===== src/rtl/csa_multibyte_scheduler_if.sv =====
`default_nettype none
// ============================================================================
// Module   : csa_multibyte_scheduler_if
// Brief    : Requester and adder-side signal bundle for csa_multibyte_scheduler.
//            The master side is the parent: it owns both requesters and the
//            single external 8-bit adder. The slave side is the scheduler.
// Revision : 1.0 - initial release
// ============================================================================
interface csa_multibyte_scheduler_if #(
  parameter int BYTES = 4
);
  localparam int c_w = 8 * BYTES;

  // requester 0
  logic           req0;
  logic [c_w-1:0] inp1_0;
  logic [c_w-1:0] inp2_0;
  logic           cin_0;
  logic           ack0;
  // requester 1
  logic           req1;
  logic [c_w-1:0] inp1_1;
  logic [c_w-1:0] inp2_1;
  logic           cin_1;
  logic           ack1;
  // shared result
  logic [c_w-1:0] sum;
  logic           cout;
  logic           busy;
  // external byte adder
  logic [7:0]     add_inp1;
  logic [7:0]     add_inp2;
  logic           add_cin;
  logic [7:0]     add_sum;
  logic           add_cout;

  modport master (
    output req0, inp1_0, inp2_0, cin_0,
    output req1, inp1_1, inp2_1, cin_1,
    output add_sum, add_cout,
    input  ack0, ack1, sum, cout, busy,
    input  add_inp1, add_inp2, add_cin
  );

  modport slave (
    input  req0, inp1_0, inp2_0, cin_0,
    input  req1, inp1_1, inp2_1, cin_1,
    input  add_sum, add_cout,
    output ack0, ack1, sum, cout, busy,
    output add_inp1, add_inp2, add_cin
  );
endinterface
`default_nettype wire


===== src/rtl/csa_multibyte_scheduler.sv =====
`default_nettype none
// ============================================================================
// Module   : csa_multibyte_scheduler
// Brief    : Time-shares one external 8-bit carry-select adder between two
//            requesters. Each request is a BYTES-wide add performed LSB byte
//            first, one byte per cycle, with the carry chained in a register.
//            Round-robin arbitration on ties, one-cycle ack per requester.
// Revision : 1.0 - initial release
// ============================================================================
module csa_multibyte_scheduler #(
  parameter int BYTES = 4
) (
  input  logic                        clk,
  input  logic                        rst,
  csa_multibyte_scheduler_if.slave    bus
);

  localparam int c_w  = 8 * BYTES;
  localparam int c_iw = (BYTES > 1) ? $clog2(BYTES) : 1;
  localparam logic [c_iw-1:0] c_last = c_iw'(BYTES - 1);

  typedef enum logic [1:0] {
    S_IDLE = 2'd0,
    S_ADD  = 2'd1,
    S_DONE = 2'd2
  } state_t;

  state_t          r_state;
  state_t          w_next;

  logic            r_ptr;      // last requester granted on a tie
  logic            r_win;      // requester owning the current operation
  logic [c_w-1:0]  r_a;
  logic [c_w-1:0]  r_b;
  logic            r_carry;
  logic [c_iw-1:0] r_idx;
  logic [c_w-1:0]  r_shadow;   // partial result, never visible on sum
  logic [c_w-1:0]  r_sum;
  logic            r_cout;

  logic            w_grant;
  logic            w_sel;
  logic [7:0]      w_byte_a;
  logic [7:0]      w_byte_b;
  logic [c_w-1:0]  w_shadow_nxt;

  // Pick a winner: a lone request wins outright, a tie goes to the requester not granted last
  always_comb begin
    w_grant = bus.req0 | bus.req1;
    if (bus.req0 && bus.req1) begin
      w_sel = ~r_ptr;
    end else begin
      w_sel = bus.req1;
    end
  end

  // Select the current operand bytes and merge the adder result into the shadow word
  always_comb begin
    w_byte_a     = 8'd0;
    w_byte_b     = 8'd0;
    w_shadow_nxt = r_shadow;
    for (int i = 0; i < BYTES; i++) begin
      if (r_idx == c_iw'(i)) begin
        w_byte_a                 = r_a[i*8 +: 8];
        w_byte_b                 = r_b[i*8 +: 8];
        w_shadow_nxt[i*8 +: 8]   = bus.add_sum;
      end
    end
  end

  // Next-state logic plus adder drive and ack pulses decoded from the state
  always_comb begin
    w_next       = r_state;
    bus.add_inp1 = 8'd0;
    bus.add_inp2 = 8'd0;
    bus.add_cin  = 1'b0;
    bus.ack0     = 1'b0;
    bus.ack1     = 1'b0;
    bus.busy     = (r_state != S_IDLE);
    case (r_state)
      S_IDLE: begin
        if (w_grant) begin
          w_next = S_ADD;
        end
      end
      S_ADD: begin
        bus.add_inp1 = w_byte_a;
        bus.add_inp2 = w_byte_b;
        bus.add_cin  = r_carry;
        if (r_idx == c_last) begin
          w_next = S_DONE;
        end
      end
      S_DONE: begin
        bus.ack0 = ~r_win;
        bus.ack1 = r_win;
        w_next   = S_IDLE;
      end
      default: begin
        w_next = S_IDLE;
      end
    endcase
  end

  // State register
  always_ff @(posedge clk) begin
    if (rst) begin
      r_state <= S_IDLE;
    end else begin
      r_state <= w_next;
    end
  end

  // Operand snapshot, byte sequencing, carry chain and atomic result update
  always_ff @(posedge clk) begin
    if (rst) begin
      r_ptr    <= 1'b1;
      r_win    <= 1'b0;
      r_a      <= '0;
      r_b      <= '0;
      r_carry  <= 1'b0;
      r_idx    <= '0;
      r_shadow <= '0;
      r_sum    <= '0;
      r_cout   <= 1'b0;
    end else begin
      case (r_state)
        S_IDLE: begin
          if (w_grant) begin
            r_win   <= w_sel;
            if (bus.req0 && bus.req1) begin
              r_ptr <= w_sel;
            end
            r_a     <= w_sel ? bus.inp1_1 : bus.inp1_0;
            r_b     <= w_sel ? bus.inp2_1 : bus.inp2_0;
            r_carry <= w_sel ? bus.cin_1  : bus.cin_0;
            r_idx   <= '0;
          end
        end
        S_ADD: begin
          r_shadow <= w_shadow_nxt;
          r_carry  <= bus.add_cout;
          r_idx    <= r_idx + 1'b1;
          // The last byte lands straight in the result so sum/cout change in one edge
          if (r_idx == c_last) begin
            r_sum  <= w_shadow_nxt;
            r_cout <= bus.add_cout;
          end
        end
        default: begin
        end
      endcase
    end
  end

  assign bus.sum  = r_sum;
  assign bus.cout = r_cout;

endmodule
`default_nettype wire

===== src/flat_wrapper.sv =====
// flat-port wrapper written by rule: the top's interface ports become plain ports
module csa_multibyte_scheduler_flat 
#(
  parameter int BYTES = 4
)
  (clk, rst, bus_req0, bus_inp1_0, bus_inp2_0, bus_cin_0, bus_req1, bus_inp1_1, bus_inp2_1, bus_cin_1, bus_add_sum, bus_add_cout, bus_ack0, bus_ack1, bus_sum, bus_cout, bus_busy, bus_add_inp1, bus_add_inp2, bus_add_cin);
  csa_multibyte_scheduler_if #(.BYTES(BYTES)) bus_i ();
  input  logic clk;
  input  logic rst;
  input wire logic [$bits(bus_i.req0)-1:0] bus_req0;
  input wire logic [$bits(bus_i.inp1_0)-1:0] bus_inp1_0;
  input wire logic [$bits(bus_i.inp2_0)-1:0] bus_inp2_0;
  input wire logic [$bits(bus_i.cin_0)-1:0] bus_cin_0;
  input wire logic [$bits(bus_i.req1)-1:0] bus_req1;
  input wire logic [$bits(bus_i.inp1_1)-1:0] bus_inp1_1;
  input wire logic [$bits(bus_i.inp2_1)-1:0] bus_inp2_1;
  input wire logic [$bits(bus_i.cin_1)-1:0] bus_cin_1;
  input wire logic [$bits(bus_i.add_sum)-1:0] bus_add_sum;
  input wire logic [$bits(bus_i.add_cout)-1:0] bus_add_cout;
  output wire logic [$bits(bus_i.ack0)-1:0] bus_ack0;
  output wire logic [$bits(bus_i.ack1)-1:0] bus_ack1;
  output wire logic [$bits(bus_i.sum)-1:0] bus_sum;
  output wire logic [$bits(bus_i.cout)-1:0] bus_cout;
  output wire logic [$bits(bus_i.busy)-1:0] bus_busy;
  output wire logic [$bits(bus_i.add_inp1)-1:0] bus_add_inp1;
  output wire logic [$bits(bus_i.add_inp2)-1:0] bus_add_inp2;
  output wire logic [$bits(bus_i.add_cin)-1:0] bus_add_cin;
  assign bus_i.req0 = bus_req0;
  assign bus_i.inp1_0 = bus_inp1_0;
  assign bus_i.inp2_0 = bus_inp2_0;
  assign bus_i.cin_0 = bus_cin_0;
  assign bus_i.req1 = bus_req1;
  assign bus_i.inp1_1 = bus_inp1_1;
  assign bus_i.inp2_1 = bus_inp2_1;
  assign bus_i.cin_1 = bus_cin_1;
  assign bus_i.add_sum = bus_add_sum;
  assign bus_i.add_cout = bus_add_cout;
  assign bus_ack0 = bus_i.ack0;
  assign bus_ack1 = bus_i.ack1;
  assign bus_sum = bus_i.sum;
  assign bus_cout = bus_i.cout;
  assign bus_busy = bus_i.busy;
  assign bus_add_inp1 = bus_i.add_inp1;
  assign bus_add_inp2 = bus_i.add_inp2;
  assign bus_add_cin = bus_i.add_cin;
  csa_multibyte_scheduler #(.BYTES(BYTES)) u_core (.clk(clk), .rst(rst), .bus(bus_i));
endmodule

===== config.mk =====
export PLATFORM = asap7
export DESIGN_NAME = csa_multibyte_scheduler_flat
export DESIGN_NICKNAME = d
export VERILOG_FILES = /design/src/rtl/csa_multibyte_scheduler_if.sv /design/src/rtl/csa_multibyte_scheduler.sv /design/src/flat_wrapper.sv
export SDC_FILE = /design/constraint.sdc
export NUM_CORES = 1
export LEC_CHECK = 0
export BUFFER_PORTS_ARGS = -buffer_cell BUFx3_ASAP7_75t_R
export CAP_MARGIN = 15
export CORE_ASPECT_RATIO = 2
export CORE_MARGIN = 1.2
export CORE_UTILIZATION = 55
export CORNER = WC
export CTS_BUF_LIST = BUFx4_ASAP7_75t_R
export DETAILED_ROUTE_END_ITERATION = 12
export PLACE_DENSITY = 0.88
export SYNTH_ARGS = -nofsm -noshare
export SYNTH_HDL_FRONTEND = slang
export SYNTH_SLANG_ARGS = --single-unit

===== constraint.sdc =====
# times in ps, capacitances in fF
create_clock -name clk -period 500 [get_ports clk]
set_input_delay 0 -clock clk [delete_from_list [all_inputs] [get_ports clk]]
set_output_delay 0 -clock clk [all_outputs]
set_load 1 [all_outputs]

==> results by group, run 1 <==
Placement
  • Final RePlAce weighted congestion: ~0.55
  • Buffers on Ports: just under 200
  • Inst Count DP: between 1k and 1.5k
  • Detailed placement HPWL: 1.68 mm

Synth
  • Synth Flop Type: DFFHQNx1
  • Top cells by area, synth: DFFHQNx1 35%, OA211x2 23%, NAND2x1 13%, BUFx2 10%, AO21x1 5.4%
  • Sequential share of the synthesized area: 35.0%
  • Ys async rst share: 0%
  • Most frequent cell after synthesis: OA211x2
  • Post-synth top cells: 210 x OA211x2, 162 x NAND2x1, 150 x BUFx2
  • Post-synth net total: 1035
  • Top cell type's share of synthesized area: between 30% and 40%
  • Register bit total from synthesis: 128
  • Cells after Synth: 892
  • Post-synthesis compound-gate area fraction: 31.6%
  • Synth area leader: DFFHQNx1
  • Simple-gate area share of the yosys netlist: 15.1%
  • Syn Std Cell Area: 107 um2
  • Ys Warns: 1
  • Yosys cell types: 25
  • Post-synthesis xor/xnor area fraction: 0.150%
  • Average size of a mapped cell: between 0.1 and 0.15 um2
  • Largest family of logic cells by synthesized area: compound AO/OA/AOI/OAI gates
  • Post-synthesis adder-cell area fraction: 0%

Run
  • Number of max-cap violations: 0

Power and ir drop
  • PD cells: 4470 nW/um2
  • Maximum vdd ir drop: around 2.8 mV
  • Leakage: roughly 1800 nW

Timing
  • FMAX: 2.07 GHz
  • Slew @ Worst Pin: 256 ps
  • Slew Viols, Final: 0
  • Final Cycle Share: 96.8%
  • Final Hold Fails: 0
  • Slew Limit Headroom: 20.1%
  • Final Skew: 7.56 ps
  • Setup violations, final: 0
  • Final period demand of the worst path: 484 ps
  • RSZ-0062 raised after global routing: no
  • Setup_tns: 0 ps

Clocking
  • Num Clock Sinks: 128
  • CTS tree: built
  • CTS Buf Count: 17
  • Worst-skew pair later-pin latency: around 110 ps
  • Setup bufs post-CTS: 0
  • CTS Root Cell: BUFx4
  • Clock transition at path regs: 39 ps
  • CTS Buffer Depth: 2
  • H-tree depth: 4

Finish
  • Area of the multi-input gates: 50.0 um2
  • Register area: 37.4 um2
  • Fill count: slightly above 800
  • Nets@finish: 1303
  • Diode count: 0
  • Final std cells w/o fill: 1317
  • Layout cell share with drive strength beyond 1: 61.5%
  • P&R area growth vs syn: 26.3%

Setup path
  • Crit path required time: ~500 ps
  • CP Max Fanout: 65
  • Slowest Stage Delay on Critical Path: roughly 130 ps
  • Nature of the critical path startpoint: flip-flop
  • Worst path slowest cell: DFFHQNx3
  • CP Data Arrival Time: between 400 and 500 ps
  • Crit path cell chain: BUFx8, OA211x2, OA21x2, BUFx3
  • Type of the worst setup path: reg -> out
  • Crit end category: primary output

Drt
  • Initial DRT Pass Iterations: 4
  • Vias per cell: 6.67
  • WL/cell: 1.98 um
  • Starting DRT DRC Count: 218
  • WL M4: between 200 and 300 um
  • Detailed-route DRC error count: 0
  • Antenna-violating nets left: 0
  • Detailed-route via count: roughly 8.8k
  • M2 WL: 804 um
  • Top layer in use: M5
  • WL final: approximately 2.6 mm
  • DR WL M3: 1.39 mm

Min path
  • Hold crit path type: in -> reg

Floorplanning
  • Die width: between 10 and 15 um
  • I/O pins: 196
  • Die area: 271 um2
  • Core Area: 190 um2
  • Die Y: roughly 22 um
  • Initial Utilization: between 50% and 60%
  • FP Rows: 72

GRT
  • Largest net degree at the start of global routing: between 60 and 70
  • Total GRT Usage: 11.4%
  • GR Overflow Total: 0
  • Vias in the first global route: 8161
  • First-pass GRT wire length: 3.98 mm

Status
  • Status: finished, final reports clean
==> registers in the layout (all words and copies together) (netlist names) <==
register / flops
u_core.r_state: 2
u_core.bus.cout: 1
u_core.r_carry: 1
u_core.bus.sum: 32
u_core.r_a: 32
u_core.r_shadow: 24
u_core.r_idx: 2
u_core.r_b: 32
u_core.r_ptr: 1
u_core.r_win: 1
==> kinds of logic (layout without fill, tap and decap cells) <==
logic type / Yosys count / after routing
DFF: 128 / 128
xor gates and xnor gates: 1 / 1
AOI/OAI and AO/OA: 307 / 307
and+or+nand+nor: 182 / 182
buffers and inverters: 274 / 555
==> area by class of cell <==
cell class                      count  area share, %
Multi-Input combinational cell    490           37.1
Sequential cell                   128           27.7
Timing Repair Buffer              449           26.8
Tap cell                          144           3.12
Inverter                           74           2.45
Clock inverter                     14           1.44
Clock buffer                       18           1.36
==> layer usage <==
layer,global-route usage (%),up-vias
M1,-,3491
M2,21.0,4605
M3,25.7,571
M4,3.93,119
M5,4.36,0
M6,0,0
M7,0,-
==> cells in the final DEF, fill, tap and decap left out, types with 3 or more instances in the layout <==
| cell type | n |
|---|---|
| OA21x2 | 17 |
| AND2x2 | 3 |
| AOI21x1 | 9 |
| INVx4 | 3 |
| BUFx6f | 4 |
| OR4x1 | 4 |
| INVx3 | 4 |
| AO21x1 | 66 |
| INVx1 | 71 |
| BUFx4 | 18 |
| NAND2x1 | 162 |
| BUFx3 | 200 |
| AND3x1 | 4 |
| OA211x2 | 210 |
| INVx5 | 4 |
| OR3x1 | 3 |
| BUFx2 | 242 |
| INVx2 | 3 |
| DFFHQNx1 | 125 |
==> per-stage QoR <==
step	setup WS, ps	total power, W	utilization [%]	hold slack [ps]	instance area [um2]
3_3_place_gp	95.8	0.000417	59.8	45.1	114
6_report	16.2	0.000603	70.9	6.26	135
4_1_cts	17.9	0.000599	70.1	-27.4	133
5_1_grt	1.13	0.000619	70.9	0.891	135
2_1_floorplan	105	0.000407	-	14.2	107
3_5_place_dp	84.2	0.000418	59.8	45.2	114
==> repair_timing <==
action                     CTS  global route
pin swaps                    0             0
hold endpoints to repair   103            25
setup endpoints to repair    2             3
hold buffers               218            20
resized for setup            1             2
==> power by group <==
part	leakage, nW	total (W)	internal (W)	switching, W
Clock	51.1	0.000163	0.0000631	0.0000998
Sequential	350	0.000276	0.000262	0.0000138
Combinational	1350	0.000164	0.0000962	0.0000665
==> final timing paths <==
check | from | end | slack, ps | depth (start not counted)
min | bus_inp1_1[18] | u_core.r_a[18] | 6 | 4
max reg2reg | u_core.r_state[0] | u_core.bus.sum[31] | 43 | 7
min reg2reg | u_core.bus.sum[27] | u_core.bus.sum[27] | 103 | 3
max | u_core.r_idx[0] | bus_add_inp1[2] | 16 | 4
==> worst max-delay path, delay by kind of cell, from the launching register on <==
kind / cells / cell delay (ps)
AO/OA/AOI/OAI: 2 / 116
buffers and inverters: 2 / 108
flip-flops: 1 / 128
No activity file was read; power rests on OpenSTA's default activity.
==> run 2, diff against run 1 <==
--- a/config.mk
+++ b/config.mk
@@ -9,11 +9,11 @@
 export CAP_MARGIN = 15
 export CORE_ASPECT_RATIO = 2
 export CORE_MARGIN = 1.2
-export CORE_UTILIZATION = 55
+export CORE_UTILIZATION = 30
 export CORNER = WC
-export CTS_BUF_LIST = BUFx4_ASAP7_75t_R
+export CTS_BUF_LIST = BUFx4_ASAP7_75t_R BUFx8_ASAP7_75t_R BUFx16f_ASAP7_75t_R
 export DETAILED_ROUTE_END_ITERATION = 12
-export PLACE_DENSITY = 0.88
+export PLACE_DENSITY = 0.57
 export SYNTH_ARGS = -nofsm -noshare
 export SYNTH_HDL_FRONTEND = slang
 export SYNTH_SLANG_ARGS = --single-unit
==> results by group, run 2 (synthesis gave the netlist of run 1 again) <==
Floorplanning
  • Die Y: 29.1 um
  • I/O pins: 196
  • Die area: 457 um2
  • FP Rows: between 90 and 100
  • Initial Utilization: a little under a third
  • Die width: 15.7 um
  • Core Area: 351 um2

Drt
  • Detailed-route DRC error count: 0
  • Vias per cell: between 6 and 7
  • Antenna-violating nets left: 0
  • Detailed-route via count: 8597
  • WL/cell: between 2 and 2.5 um
  • Starting DRT DRC Count: 217
  • Initial DRT Pass Iterations: 4
  • WL final: approximately 2.8 mm

Power and ir drop
  • Maximum vdd ir drop: 2.21 mV
  • Leakage: around 1900 nW
  • PD cells: 5630 nW/um2
  • Tot Pwr: 0.000788 W

Timing
  • Slew @ Worst Pin: 218 ps
  • RSZ-0062 raised after global routing: no
  • Setup violations, final: 0
  • Final period demand of the worst path: 479 ps
  • Slew Limit Headroom: 32.0%
  • Final Hold Fails: 0
  • Final Cycle Share: between 90 and 100%
  • Final Skew: 8.62 ps
  • FMAX: about 2.1 GHz
  • Slew Viols, Final: 0
  • Min Hold Slack: 2.38 ps
  • Setup_tns: 0 ps

Finish
  • Final design utilization: a little under 40%
  • Most frequent cells in the layout: 247 x BUFx2, 210 x OA211x2, 197 x BUFx3
  • Commonest non-fill, non-tap cell in the layout: BUFx2
  • P&R area growth vs syn: 31.1%
  • Layout cell share with drive strength beyond 1: just over 60%
  • Diode count: 0
  • Nets@finish: 1304
  • Fill count: ~1.8k

Min path
  • Hold path cells: 4
  • Hold crit path type: in -> reg
  • End point of the worst hold path: u_core.r_b[27]
  • Hold path startpoint: bus_inp2_1[27]

GRT
  • First-pass GRT wire length: between 4 and 5 mm
  • GR Overflow Total: 0
  • Vias in the first global route: 8175
  • Total GRT Usage: 7.31%
  • Largest net degree at the start of global routing: 69

Setup path
  • Type of the worst setup path: reg -> out
  • Crit end category: primary output
  • R2R setup slack: 35 ps
  • Crit path required time: 500 ps
  • RR Startpoint: u_core.r_ptr
  • Nature of the critical path startpoint: flip-flop
  • Cells on worst reg2reg path: 6
  • CP Max Fanout: 66
  • CP Data Arrival Time: 479 ps
  • Crit path cell chain: BUFx8, NAND2x1, OA211x2, OA21x2, BUFx3
  • Slowest Stage Delay on Critical Path: roughly 120 ps
  • RR Endpoint: u_core.r_carry
  • Worst path slowest cell: DFFHQNx3

Run
  • Number of max-cap violations: 0

Clocking
  • CTS Buf Count: 17
  • CTS Buffer Depth: 2
  • Clock transition at path regs: approximately 18 ps
  • CTS Root Cell: BUFx8
  • CTS tree: built
  • Worst-skew pair later-pin latency: 113 ps
  • Num Clock Sinks: 128
  • H-tree depth: 4

Placement
  • Final RePlAce weighted congestion: between 0.5 and 0.6
  • Buffers on Ports: 195
  • Detailed placement HPWL: between 1.5 and 2 mm

Status
  • Status: finished, final reports clean
-- run 2: cell types whose count changed in the layout (fill, tap and decap cells not counted), sizes merged --
cell	previous run	this run
BUF	467	476
INV	85	76
CKINVDC	3	0
-- run 2: per-layer routing --
metal  vias up  wire, um  track usage, %
M1        3489         -               -
M2        4600       996            14.6
M3         420      1430            15.6
M4          88       237            2.88
M5           0        96            2.44
M6           0         0               0
M7           -         0               0
-- run 2: worst max path at each step --
| stage | endpoint | from | cells after the start | slack (ps) |
|---|---|---|---|---|
| after floorplan | u_core.r_shadow[4] | u_core.r_state[0] | 7 | 105 |
| after global placement | u_core.r_shadow[15] | u_core.r_idx[1] | 4 | 79 |
| after detailed placement | u_core.r_shadow[4] | u_core.r_idx[1] | 4 | 74 |
| after CTS | bus_add_inp1[3] | u_core.r_idx[1] | 5 | 10 |
| after global routing | bus_add_inp2[2] | u_core.r_idx[0] | 5 | 8 |
| final | bus_add_inp2[2] | u_core.r_idx[0] | 5 | 21 |
-- run 2: final cells by class --
cell class                 count  area (um2)  share of cell area (%)
clock buffer                  26        7.25                    5.18
clock inverter                 2       0.117                  0.0834
inverter                      74        3.30                    2.36
multi-input combinational    490        50.0                    35.7
sequential                   128        37.4                    26.7
tap                          196        5.72                    4.09
timing repair buffer         450        36.1                    25.8
-- run 2: worst max-delay path: cells and delay by family, from the launching register on --
| family | cells | cell delay, ps |
|---|---|---|
| simple gates | 1 | 43 |
| buf+inv | 2 | 110 |
| flops | 1 | 118 |
| compound gates | 2 | 80 |
-- run 2: through the flow --
stage,area (um2),instances,setup slack [ps]
finish,140,1366,21.3
global route,140,1366,7.62
CTS,139,1354,10.2
detailed placement,115,1100,74.2
global placement,115,1100,79.3
floorplan,107,892,105
-- run 2: repair_timing --
item | CTS | global route
gates resized for setup | 2 | 1
setup endpoints to repair | 16 | 16
setup buffers | 0 | 3
pin swaps | 0 | 4
hold endpoints to repair | 100 | 6
hold buffers | 226 | 9
-- run 2: report_power, final --
part / total [W] / internal, W / switching [W] / leakage, nW
sequential: 0.000279 / 0.000265 / 0.0000137 / 351
clock: 0.000345 / 0.000240 / 0.000105 / 157
combinational: 0.000163 / 0.0000962 / 0.0000657 / 1360
total: 0.000788 / 0.000601 / 0.000184 / 1860
==> run 3, diff against run 2 <==
--- a/config.mk
+++ b/config.mk
@@ -14,6 +14,7 @@
 export CTS_BUF_LIST = BUFx4_ASAP7_75t_R BUFx8_ASAP7_75t_R BUFx16f_ASAP7_75t_R
 export DETAILED_ROUTE_END_ITERATION = 12
 export PLACE_DENSITY = 0.57
+export SETUP_SLACK_MARGIN = 50.0
 export SYNTH_ARGS = -nofsm -noshare
 export SYNTH_HDL_FRONTEND = slang
 export SYNTH_SLANG_ARGS = --single-unit
==> results by group, run 3 (synthesis gave the netlist of run 1 again) <==
Timing
  • Slew @ Worst Pin: 222 ps
  • Setup_tns: 0 ps
  • Final Cycle Share: 87.6%
  • Final Skew: 8.58 ps
  • Setup violations, final: 0
  • RSZ-0062 raised after global routing: yes
  • Slew Viols, Final: 0
  • Slew Limit Headroom: between 30% and 40%
  • FMAX: 2.28 GHz
  • Final period demand of the worst path: between 400 and 500 ps
  • Final Hold Fails: 0

Setup path
  • RR Endpoint: u_core.bus.sum[23]
  • Worst setup endpoint: bus_add_inp2[2]
  • Type of the worst setup path: reg -> out
  • Worst path slowest cell: DFFHQNx3
  • RR Startpoint: u_core.r_idx[0]
  • CP Data Arrival Time: 438 ps
  • Crit path from: u_core.r_idx[0]
  • Crit path cell chain: BUFx16f, NAND2x1, OA211x2, OA21x2, BUFx3
  • CP bufs+invs: 2
  • Slowest Stage Delay on Critical Path: 134 ps
  • Crit end category: primary output
  • Top delay family on crit path: flip-flops
  • Cells on worst reg2reg path: 6
  • Nature of the critical path startpoint: flip-flop
  • CP Max Fanout: 17
  • CP Depth: 5
  • R2R setup slack: around 64 ps
  • Crit path required time: 500 ps

Power and ir drop
  • Maximum vdd ir drop: 2.23 mV
  • Internal power: around 0.0006 W
  • Tot Pwr: 0.000792 W
  • Sw frac: 23.5%
  • Leakage: between 1500 and 2000 nW
  • PD cells: 5650 nW/um2
  • Sequential power share: between 30% and 40%
  • Comb power frac: a little over a fifth
  • Clock Power Share: 43.6%
  • P_sw: 0.000186 W

Clocking
  • H-tree depth: 4
  • CTS Buf Count: 17
  • Num Clock Sinks: 128
  • Worst-skew pair later-pin latency: 113 ps
  • CTS tree: built
  • Clock transition at path regs: ~18 ps
  • CTS Root Cell: BUFx8
  • CTS Buffer Depth: 2

Placement
  • Detailed placement HPWL: 1.91 mm
  • Inst Count DP: about 1.1k
  • Buffers on Ports: roughly 200
  • Final RePlAce weighted congestion: 0.548

GRT
  • Total GRT Usage: 7.46%
  • Vias in the first global route: between 8k and 9k
  • GR Overflow Total: 0
  • First-pass GRT wire length: between 4 and 5 mm
  • Largest net degree at the start of global routing: 69

Floorplanning
  • Core Area: 351 um2
  • Die area: around 460 um2
  • I/O pins: 196
  • Initial Utilization: 30.3%
  • FP Rows: 98
  • Die width: ~16 um
  • Die Y: ~29 um

Drt
  • Detailed-route DRC error count: 0
  • Detailed-route via count: between 8k and 9k
  • WL final: approximately 2.8 mm
  • Antenna-violating nets left: 0
  • WL/cell: 2.06 um
  • Starting DRT DRC Count: 215
  • Vias per cell: 6.35
  • Initial DRT Pass Iterations: 3

Finish
  • Layout cell share with drive strength beyond 1: 61.2%
  • P&R area growth vs syn: 31.3%
  • Nets@finish: 1300
  • Most frequent cells in the layout: 240 x BUFx2, 210 x OA211x2, 198 x BUFx3
  • Commonest non-fill, non-tap cell in the layout: BUFx2
  • Final std cells w/o fill: 1362
  • Diode count: 0

Status
  • Status: finished, final reports clean

Min path
  • Hold path startpoint: bus_inp2_1[30]
  • Hold path cells: 4
  • Hold crit path type: in -> reg

Run
  • Number of max-cap violations: 0
run 3: worst min path at each step:
stage,endpoint,slack (ps)
after global routing,u_core.r_b[27],1
final,u_core.r_b[30],3
after detailed placement,u_core.bus.sum[30],53
after floorplan,u_core.bus.sum[31],14
after global placement,u_core.bus.sum[30],52
after CTS,u_core.r_a[0],0.07
run 3: timing repair:
item | 4_1_cts | 5_1_grt
gates cloned | 1 | 1
resized for setup | 7 | 6
hold buffers | 224 | 2
setup buffers | 4 | 2
setup endpoints to repair | 16 | 51
hold endpoints to repair | 101 | 2
run 3: power by group through the flow:
stage,Clock [W],Sequential [W],Combinational [W]
2_1_floorplan,0,0.000283,0.000124
3_3_place_gp,0,0.000286,0.000135
3_5_place_dp,0,0.000286,0.000135
4_1_cts,0.000349,0.000279,0.000166
5_1_grt,0.000359,0.000280,0.000176
6_report,0.000345,0.000279,0.000167
run 3: metal layers:
metal | routed length [um] | vias to the layer above | part of all wire [%] | global-route usage [%]
M1 | - | 3481 | - | -
M2 | 1030 | 4671 | 36 | 14.8
M4 | 234 | 85 | 8.3 | 2.85
M7 | 0 | - | 0 | 0
M5 | 99 | 0 | 3.5 | 2.42
M3 | 1450 | 412 | 52 | 16.1
M6 | 0 | 0 | 0 | 0
run 3: through the flow:
| step | hold WS, ps | cell area, um2 | utilization, % | setup slack (ps) |
|---|---|---|---|---|
| floorplan | 14.2 | 107 | - | 105 |
| global placement | 52.2 | 115 | 32.7 | 79.3 |
| detailed placement | 52.6 | 115 | 32.7 | 74.2 |
| CTS | 0.0681 | 139 | 39.7 | 51.4 |
| global route | 1.06 | 140 | 39.9 | 48.1 |
| finish | 3.17 | 140 | 39.9 | 61.8 |
run 3: worst register-to-register path: stages, from the launching register on:
cell and delay, ps:
DFFHQNx3 134, BUFx2 50, NOR2x1 18, AND3x1 59
BUFx10 67, NAND2x1 39, OA211x2 57
run 3: cell type report:
class | instances | area (um2)
clock buffer | 26 | 7.25
clock inverter | 2 | 0.117
fill | 1731 | 211
inverter | 74 | 3.30
multi-input combinational | 490 | 50.0
sequential | 128 | 37.4
tap | 196 | 5.72
timing repair buffer | 446 | 36.4
